**src/rtl/tdm_demux16.sv**
```systemverilog
// Receive-side TDM demultiplexer: collects NCH time-slotted samples into a work
// buffer and publishes each complete, consecutively filled frame as one parallel word.
module tdm_demux16 #(
    parameter int WIDTH = 1,
    parameter int NCH   = 16,
    parameter int CW    = $clog2(NCH)
) (
    input  logic                 clk,
    input  logic                 rst_n,
    input  logic [WIDTH-1:0]     din,
    input  logic                 din_valid,
    input  logic                 frame_sync,
    output logic [NCH*WIDTH-1:0] dout,
    output logic                 dout_valid,
    output logic                 locked,
    output logic                 sync_err,
    output logic [CW-1:0]        slot_idx
);

    typedef enum logic {
        HUNT   = 1'b0,
        LOCKED = 1'b1
    } state_t;

    localparam logic [CW-1:0] LAST_SLOT = CW'(NCH - 1);

    // Handshake: din/frame_sync are consumed on every rising edge where din_valid=1;
    // there is no back-pressure, and dout_valid is a one-cycle "dout just changed" pulse.
    state_t                 state_q, state_d;
    logic [CW-1:0]          slot_q, slot_d;
    logic [NCH*WIDTH-1:0]   work_q, work_d;
    logic [NCH*WIDTH-1:0]   dout_q, dout_d;
    logic                   dout_valid_q, dout_valid_d;
    logic                   sync_err_q, sync_err_d;

    always_ff @(posedge clk or negedge rst_n) begin
        if (!rst_n) begin
            state_q      <= HUNT;
            slot_q       <= '0;
            work_q       <= '0;
            dout_q       <= '0;
            dout_valid_q <= 1'b0;
            sync_err_q   <= 1'b0;
        end else begin
            state_q      <= state_d;
            slot_q       <= slot_d;
            work_q       <= work_d;
            dout_q       <= dout_d;
            dout_valid_q <= dout_valid_d;
            sync_err_q   <= sync_err_d;
        end
    end

    always_comb begin
        state_d      = state_q;
        slot_d       = slot_q;
        work_d       = work_q;
        dout_d       = dout_q;
        dout_valid_d = 1'b0;
        sync_err_d   = 1'b0;

        if (din_valid) begin
            case (state_q)
                HUNT: begin
                    if (frame_sync) begin
                        work_d[0 +: WIDTH] = din;
                        slot_d             = CW'(1);
                        state_d            = LOCKED;
                    end
                end
                LOCKED: begin
                    if (slot_q == '0) begin
                        if (frame_sync) begin
                            work_d[0 +: WIDTH] = din;
                            slot_d             = CW'(1);
                        end else begin
                            sync_err_d = 1'b1;
                            slot_d     = '0;
                            state_d    = HUNT;
                        end
                    end else if (frame_sync) begin
                        // Early marker: abandon the partial frame and start over at slot 1.
                        sync_err_d         = 1'b1;
                        work_d[0 +: WIDTH] = din;
                        slot_d             = CW'(1);
                    end else begin
                        work_d[int'(slot_q)*WIDTH +: WIDTH] = din;
                        slot_d                              = slot_q + CW'(1);
                        if (slot_q == LAST_SLOT) begin
                            dout_d       = work_d;
                            dout_valid_d = 1'b1;
                        end
                    end
                end
                default: begin
                    state_d = HUNT;
                    slot_d  = '0;
                end
            endcase
        end
    end

    assign dout       = dout_q;
    assign dout_valid = dout_valid_q;
    assign sync_err   = sync_err_q;
    assign slot_idx   = slot_q;
    assign locked     = (state_q == LOCKED);

endmodule
```
**config.mk**
```make
export PLATFORM = asap7
export DESIGN_NAME = tdm_demux16
export DESIGN_NICKNAME = d
export VERILOG_FILES = /design/src/rtl/tdm_demux16.sv
export SDC_FILE = /design/constraint.sdc
export NUM_CORES = 1
export LEC_CHECK = 0
export ABC_AREA = 1
export BUFFER_PORTS_ARGS = -buffer_cell BUFx3_ASAP7_75t_R
export CORE_ASPECT_RATIO = 0.9
export CORE_MARGIN = 1.5
export CORE_UTILIZATION = 55
export CORNER = BC
export CTS_CLUSTER_DIAMETER = 10
export DETAILED_ROUTE_END_ITERATION = 6
export PLACE_DENSITY = 0.83
export SLEW_MARGIN = 20
export SYNTH_ARGS = -nofsm -noshare
export SYNTH_HDL_FRONTEND = slang
export SYNTH_SLANG_ARGS = --single-unit
export TNS_END_PERCENT = 20
```
**constraint.sdc**
```tcl
# times in ps, capacitances in fF
create_clock -name clk -period 241 [get_ports clk]
set_input_delay 48.2 -clock clk [delete_from_list [all_inputs] [get_ports clk]]
set_output_delay 48.2 -clock clk [all_outputs]
set_load 1 [all_outputs]
```
==> results of run 1 <==
layer usage:
layer,vias to the layer above,routed length (um),track usage,part of all wire
M1,949,-,-,-
M2,1318,261,0.160,0.40
M3,113,331,0.129,0.51
M4,19,47,0.0151,0.072
M5,0,14,0.0164,0.021
M6,0,0,0,0
M7,-,0,0,0
worst max-delay path, stage by stage, from the launching register on:
cell and delay [ps]:
DFFASRHQNx1 67, AND2x2 34, AOI21x1 14, NAND2x2 8
BUFx6f 21, AND2x2 33, NOR2x1 8
registers in the layout (all words and copies together) (netlist names):
signal	flops
sync_err	1
work_q	16
dout	16
locked	1
slot_idx	4
dout_valid	1
kinds of logic (layout without fill, tap and decap cells):
family / count (synthesis) / after routing / share of synthesized area
compound gates: 56 / 56 / 0.169
buf+inv: 61 / 90 / 0.0935
flops: 39 / 39 / 0.390
simple gates: 128 / 128 / 0.346
other cells: 1 / 39 / 0.00115
synthesized netlist by cell type, drive strengths merged:
library cell	n	area share
DFFASRHQN	39	0.39
AND3	3	0.0069
INV	48	0.057
NOR2	41	0.098
AO21	4	0.0092
NAND2	60	0.17
NOR3	5	0.025
AND2	18	0.042
NAND3	1	0.0042
OAI21	44	0.14
BUF	13	0.036
TIEHI	1	0.0012
AOI21	8	0.025
final timing paths:
kind | depth (start not counted) | slack [ps] | start | end
setup / recovery | 6 | 18 | slot_idx[1] | work_q[7]
min in group asynchronous | 1 | 16 | rst_n | work_q[14]
hold reg to reg | 3 | 45 | dout[0] | dout[0]
max in group asynchronous | 1 | 201 | rst_n | dout[2]
setup reg to reg | 6 | 18 | slot_idx[1] | work_q[7]
hold / removal | 2 | 16 | frame_sync | sync_err
cell type report:
cell class | count | share of cell area
clock inverter | 1 | 0.00167
clock buffer | 7 | 0.0177
tie | 39 | 0.0390
timing repair buffer | 34 | 0.0706
tap | 56 | 0.0373
multi-input combinational | 184 | 0.446
inverter | 48 | 0.0497
sequential | 39 | 0.338
power breakdown:
group	total [mW]	switching [mW]	internal, mW
Combinational	0.457	0.311	0.146
Sequential	0.282	0.0378	0.244
Clock	0.162	0.0845	0.0771
Total	0.901	0.434	0.467
==> run_results.csv, run 1 <==
group,metric,value,unit
cells_and_area,fin_util,0.666,
clock_network,cts_sinks,39,
die,io_pins,28,
cells_and_area,syn_to_final_growth,15.5,%
power_and_ir_drop,powerDensity,20600,nW/um^2
drt,routed_wl,654,um
setup_path,critical_path_class,"flop to flop",
sta,layout_setup_ws,17.5,ps
sta,rsz0062_at_grt,"false",
clock_network,cts_root_buf,"BUFx2",
cells_and_area,multi_input_area,19.5,um^2
die,fp.dieH,10.9,um
setup_path,worstPathRequired,268,ps
clock_network,cts_hold_buf,0,
die,row_count,28,
sta,min_period,223,ps
cells_and_area,drive_above_1_share,0.253,
drt,drc,0,
cells_and_area,nNetsFinal,356,
cells_and_area,stdcell_count,408,
clock_network,cts-resized-gates,0,
clock_network,clockBufferDepth,2,
synth,ys_ff_latch,39,
setup_path,crit_fanout,46,
grt,grt_overflow,0,
setup_path,cp-start-kind,"flop",
clock_network,clk_latency,40,ps
power_and_ir_drop,max-vdd-ir-drop,7.18,mV
worst_hold_path,hold_class,"input pin to flop",
synth,ys_types,20,
synth,syn_avg_cell_area,0.133,um^2
sta,fin_crit_sh,0.927,
sta,report.final.slew_viol_count,0,
drt,wl_per_cell,1.60,um
grt,grt_max_degree,47,
drt,vias_per_cell,5.88,
cells_and_area,final_common_cell,"OAI21x1",
die,start_util,0.577,
power_and_ir_drop,fin_total_pwr,0.901,mW
setup_path,arrival,250,ps
place,pre_cts_ws,38.6,ps
cells_and_area,ff_latch_area,14.8,um^2
drt,ant_nets,0,
clock_network,clkTransAtPathRegs,28,ps
clock_network,numCtsBuffers,5,
die,core_area,65.7,um^2
sta,hold_viol_final,0,
synth,synth_warnings,1,
sta,fmax,4470,MHz
place,place_area,42.9,um^2
place,port_buffers,27,
die,die_w,11.7,um
grt,grt_pass1_wl,1100,um
synth,yosysSeqAreaShare,0.390,
place,gp_congestion,0.534,
sta,holdWs,15.5,ps
clock_network,h-tree-depth,2,
drt,drtIter0Drc,36,
grt,grt_pass1_vias,2288,
setup_path,cp-end-kind,"flop",
clock_network,post-cts-setup-buffer-count,0,
sta,clock-skew-final,3.89,ps
drt,drtPass1Iterations,3,
cells_and_area,insertedDiodeCount,0,
cells_and_area,final_cell_mix,"44 x OAI21x1, 43 x INVx1",
sta,setup_violations,0,
place,dpl.cell_count,400,
power_and_ir_drop,leakage,24.0,nW
sta,slew_headroom,0.676,
die,die_area,128,um^2
drt,vias,2399,
synth,netlist_area,37.9,um^2
sta,finalSetupTns,0,ps
grt,grt.total_usage,0.0658,
status,outcome,"finished clean",
sta,tightest_slew,104,ps
place,dp_hpwl,504,um
job,cap_viol_max_count,0,
cells_and_area,stdcell_area,43.8,um^2
clock_network,tritoncts,"done",
synth,synth_cells,285,
cells_and_area,nFillCells,380,
No activity file was read; power rests on OpenSTA's default activity.
==> inputs of run 2 (changes only) <==
==> constraint.sdc (replaced) <==
# times in ps, capacitances in fF
create_clock -name clk -period 241 [get_ports clk]
set_input_delay 60.25 -clock clk [delete_from_list [all_inputs] [get_ports clk]]
set_output_delay 60.25 -clock clk [all_outputs]
set_load 1 [all_outputs]
==> run_results.csv, run 2 (synthesized netlist as in run 1, its figures left out) <==
group,metric,value,unit
sta,holdWs,26.1,ps
setup_path,rr_endpoint,"work_q[2]",
drt,drc,0,
cells_and_area,stdcell_area,43.7,um^2
clock_network,clockBufferDepth,2,
drt,drtPass1Iterations,2,
power_and_ir_drop,switchingPower,0.434,mW
grt,grt_pass1_vias,2288,
cells_and_area,nFillCells,416,
clock_network,cts-resized-gates,0,
sta,tightest_slew,101,ps
drt,vias,2460,
power_and_ir_drop,leakage,24.0,nW
power_and_ir_drop,p_comb_frac,0.528,
power_and_ir_drop,clockPowerShare,0.142,
drt,drtIter0Drc,24,
setup_path,arrival,156,ps
clock_network,tritoncts,"done",
die,row_count,28,
cells_and_area,final_cell_mix,"44 x OAI21x1, 43 x INVx1",
grt,grt_pass1_wl,1090,um
sta,min_period,216,ps
sta,clock-skew-final,3.37,ps
sta,rsz0062_at_grt,"false",
setup_path,worstPathRequired,181,ps
drt,routed_wl,645,um
sta,finalSetupTns,0,ps
die,start_util,0.577,
power_and_ir_drop,powerDensity,19800,nW/um^2
clock_network,h-tree-depth,2,
job,cap_viol_max_count,0,
setup_path,path_cells,"BUFx3 -> INVx2 -> BUFx3",
setup_path,path_common_cell,"BUFx3",
sta,report.final.slew_viol_count,0,
drt,ant_nets,0,
clock_network,post-cts-setup-buffer-count,0,
place,dp_hpwl,507,um
die,fp.dieH,10.9,um
die,core_area,65.7,um^2
cells_and_area,multi_input_area,19.5,um^2
setup_path,r2r_slack,25,ps
clock_network,numCtsBuffers,5,
worst_hold_path,hold_class,"input pin to asynchronous set/reset pin",
cells_and_area,nNetsFinal,358,
sta,slew_headroom,0.685,
sta,setup_violations,0,
status,outcome,"finished clean",
power_and_ir_drop,swShare,0.502,
cells_and_area,drive_above_1_share,0.257,
setup_path,critical_path_buf_inv_count,3,
place,port_buffers,27,
power_and_ir_drop,fin_total_pwr,0.863,mW
cells_and_area,syn_to_final_growth,15.2,%
sta,hold_viol_final,0,
grt,grt_overflow,0,
clock_network,cts_sinks,39,
setup_path,r2r-start,"slot_idx[2]",
setup_path,slowest_stage,"DFFASRHQNx1",
drt,route.m4.wl,54,um
drt,wl_per_cell,1.57,um
clock_network,clkTransAtPathRegs,28,ps
power_and_ir_drop,internal_power,0.430,mW
clock_network,cts_root_buf,"BUFx2",
grt,grt.total_usage,0.0656,
drt,vias_per_cell,6.00,
sta,fin_crit_sh,0.898,
cells_and_area,insertedDiodeCount,0,
place,gp_congestion,0.539,
grt,grt_max_degree,40,
clock_network,clk_latency,40,ps
power_and_ir_drop,p_seq_frac,0.329,
setup_path,cp_top_family,"flip-flops",
setup_path,cp-start-kind,"flop",
die,die_w,11.7,um
cells_and_area,ff_latch_area,14.8,um^2
setup_path,crit_fanout,5,
die,io_pins,28,
setup_path,cp-end-kind,"primary output",
place,place_area,43.1,um^2
clock_network,cts_hold_buf,0,
sta,fmax,4620,MHz
cells_and_area,final_common_cell,"OAI21x1",
setup_path,cpPeakStageDelay,61,ps
setup_path,critical_path_class,"flop to primary output",
die,die_area,128,um^2
power_and_ir_drop,max-vdd-ir-drop,5.77,mV
setup_path,r2r_cells,7,
drt,routed-wl-m3,327,um
drt,wl_m2,249,um
[run 2: worst max-delay path by stage]
stage	from	end	slack, ps	cells past startpoint
6_report	slot_idx[2]	slot_idx[2]	25	3
5_1_grt	slot_idx[2]	work_q[2]	18	7
4_1_cts	slot_idx[2]	slot_idx[2]	24	3
3_5_place_dp	din_valid	work_q[1]	26	7
3_3_place_gp	din_valid	work_q[3]	29	7
2_1_floorplan	frame_sync	dout[10]	55	7
[run 2: cell type report]
type	instances	area share
clock buffer	6	0.0100
clock inverter	2	0.00334
inverter	48	0.0497
multi-input combinational	184	0.447
sequential	39	0.339
tap	56	0.0374
tie	39	0.0391
timing repair buffer	36	0.0748
[run 2: power groups by stage]
stage	registers (mW)	logic (mW)	clock network (mW)
after global placement	0.290	0.452	0
final	0.284	0.456	0.123
after global routing	0.287	0.478	0.130
after CTS	0.284	0.457	0.125
after floorplan	0.270	0.416	0
after detailed placement	0.290	0.457	0
[run 2: routing by layer]
metal / track usage / share of wire
M2: 0.151 / 0.39
M3: 0.132 / 0.51
M4: 0.0208 / 0.084
M5: 0.0155 / 0.020
M6: 0 / 0
M7: 0 / 0
[run 2: metrics by stage]
stage                     worst slack (ps)  instances   util
after global placement                28.6        402  0.656
after CTS                             24.0        410  0.664
after detailed placement              26.1        402  0.656
after floorplan                       54.6        323      -
final                                 24.7        410  0.664
after global routing                  18.0        410  0.664
==> inputs of run 3 (changes only) <==
ABC_AREA = unset   (was 1)
==> run_results.csv, run 3 <==
group,metric,value,unit
status,outcome,"finished clean",
synth,ys_ff_latch,38,
setup_path,r2r_cells,6,
sta,tightest_slew,83.3,ps
setup_path,r2r-start,"slot_idx[2]",
sta,finalSetupTns,0,ps
power_and_ir_drop,powerDensity,20300,nW/um^2
cells_and_area,insertedDiodeCount,0,
cells_and_area,largest_reg_flops,16,
sta,setup_violations,0,
drt,wl_per_cell,1.64,um
setup_path,slowest_stage,"DFFASRHQNx1",
grt,grt_overflow,0,
die,die_w,10.8,um
synth,yosysSeqAreaShare,0.476,
synth,syn_avg_cell_area,0.133,um^2
drt,routed_wl,564,um
clock_network,clkTransAtPathRegs,25,ps
sta,report.final.slew_viol_count,0,
power_and_ir_drop,leakage,19.2,nW
die,row_count,25,
synth,synthFlopType,"DFFASRHQNx1",
power_and_ir_drop,clockPowerShare,0.161,
die,die_area,109,um^2
setup_path,worstPathRequired,181,ps
synth,synthTopCellsByArea,"DFFASRHQNx1 48%, OA21x2 10%, AO21x1 6.1%",
grt,grt_pass1_wl,930,um
grt,grt_max_degree,39,
sta,clock-skew-final,2.97,ps
setup_path,arrival,167,ps
sta,rsz0062_at_grt,"false",
setup_path,rr_endpoint,"dout[12]",
setup_path,critical_path_class,"flop to primary output",
cells_and_area,syn_to_final_growth,18.9,%
clock_network,numCtsBuffers,5,
drt,ant_nets,0,
sta,min_period,227,ps
synth,ys_types,25,
die,start_util,0.576,
setup_path,cp_top_family,"buffers and inverters",
sta,hold_viol_final,0,
synth,netlist_area,30.2,um^2
drt,vias_per_cell,6.57,
setup_path,cpPeakStageDelay,55,ps
setup_path,r2r_slack,33,ps
synth,synthArstFlopShare,1.00,
drt,wl_m2,208,um
die,core_area,52.5,um^2
clock_network,cts_hold_buf,0,
power_and_ir_drop,p_seq_frac,0.367,
synth,synth_top_area_frac,0.476,
sta,slew_headroom,0.740,
drt,vias,2255,
grt,grt_pass1_vias,2029,
place,port_buffers,27,
sta,fin_crit_sh,0.943,
synth,synth_warnings,1,
drt,drtIter0Drc,66,
power_and_ir_drop,switchingPower,0.298,mW
synth,synth_top_area_cell,"DFFASRHQNx1",
cells_and_area,nNetsFinal,297,
setup_path,path_cells,"BUFx3 -> INVx1 -> BUFx3",
place,gp_congestion,0.511,
clock_network,tritoncts,"done",
sta,fmax,4400,MHz
place,dp_hpwl,408,um
setup_path,cp-start-kind,"flop",
setup_path,path_common_cell,"BUFx3",
power_and_ir_drop,fin_total_pwr,0.730,mW
setup_path,crit_fanout,13,
die,fp.dieH,10.0,um
die,io_pins,28,
power_and_ir_drop,max-vdd-ir-drop,4.46,mV
job,cap_viol_max_count,0,
cells_and_area,drive_above_1_share,0.307,
power_and_ir_drop,p_comb_frac,0.472,
clock_network,cts_sinks,38,
cells_and_area,final_common_cell,"INVx1",
drt,drc,0,
clock_network,cts_root_buf,"BUFx2",
grt,grt.total_usage,0.0668,
synth,synth.most_common_cell,"INVx1",
worst_hold_path,hold_class,"input pin to asynchronous set/reset pin",
drt,routed-wl-m3,277,um
setup_path,cp-end-kind,"primary output",
power_and_ir_drop,internal_power,0.432,mW
synth,synth_cells,227,
drt,drtPass1Iterations,2,
setup_path,critical_path_buf_inv_count,3,
clock_network,clockBufferDepth,2,
synth,synthTopCellsByCount,"41 x INVx1, 38 x DFFASRHQNx1, 31 x OA21x2",
power_and_ir_drop,swShare,0.408,
cells_and_area,final_cell_mix,"40 x INVx1, 38 x DFFASRHQNx1, 38 x TIEHIx1, 37 x BUFx3, 31 x OA21x2",
clock_network,h-tree-depth,2,
clock_network,clk_latency,38,ps
drt,route.m4.wl,61,um
==> run 3: cell count changes after synthesis, sizes merged, moves of 7 or more <==
cell	before	now
AOI21	8	1
OA21	0	31
OR3	0	11
OAI21	44	1
OR5	0	7
NOR2	41	10
OR4	0	11
INV	48	41
AND2	18	2
NAND2	60	12
AO21	4	21
==> run 3: how the worst max path moves through the flow <==
stage	to	from	cells past startpoint
floorplan	dout[10]	din_valid	6
global placement	work_q[7]	din_valid	6
detailed placement	work_q[7]	din_valid	6
CTS	slot_idx[1]	slot_idx[1]	3
global route	slot_idx[3]	slot_idx[3]	3
finish	slot_idx[3]	slot_idx[3]	3
==> run 3: kinds of logic after synthesis <==
| group | synth area share |
|---|---|
| compound gates | 0.185 |
| xor+xnor | 0.00530 |
| buf+inv | 0.104 |
| flops | 0.476 |
| other cells | 0.00145 |
| simple gates | 0.228 |
==> run 3: worst register-to-register path: stages, from the launching register on <==
cell and delay [ps]:
DFFASRHQNx1 60, BUFx3 23, NAND2x1 12, OA211x2 37, NAND2x1 20, BUFx3 22
OA21x2 23
==> run 3: layout make-up <==
type,instances,area [um^2]
Fill cell,300,16.5
Sequential cell,38,14.4
Multi-Input combinational cell,130,12.6
Timing Repair Buffer,38,3.38
Inverter,41,1.81
Tie cell,38,1.66
Tap cell,50,1.46
Clock buffer,7,0.510
Clock inverter,1,0.0729
==> run 3: power groups by stage <==
stage	sequential, mW	combinational (mW)	clock (mW)
detailed placement	0.280	0.320	0
floorplan	0.256	0.297	0
global route	0.271	0.359	0.125
CTS	0.268	0.332	0.120
global placement	0.278	0.317	0
finish	0.268	0.345	0.118
==> run 3: timing repair <==
action | in CTS | in global routing
setup buffers | 1 | 2
pin swaps | 0 | 0
setup endpoints to repair | 1 | 1
gates resized for setup | 0 | 1
==> run 3: layer usage <==
layer | track usage | up-vias | share of wire
M1 | - | 856 | -
M2 | 0.150 | 1237 | 0.37
M3 | 0.130 | 142 | 0.49
M4 | 0.0267 | 20 | 0.11
M5 | 0.0190 | 0 | 0.030
M6 | 0 | 0 | 0
M7 | 0 | - | 0
==> run 3: stage by stage <==
stage	util	std cells	hold slack, ps	area [um^2]	setup slack (ps)
2_1_floorplan	-	264	38.1	31.9	40.7
3_3_place_gp	0.668	332	39.8	35.1	37.3
3_5_place_dp	0.668	332	40.3	35.1	35.3
4_1_cts	0.681	341	29.9	35.8	0.251
5_1_grt	0.685	343	29.2	35.9	7.76
6_report	0.685	343	29.6	35.9	13.6
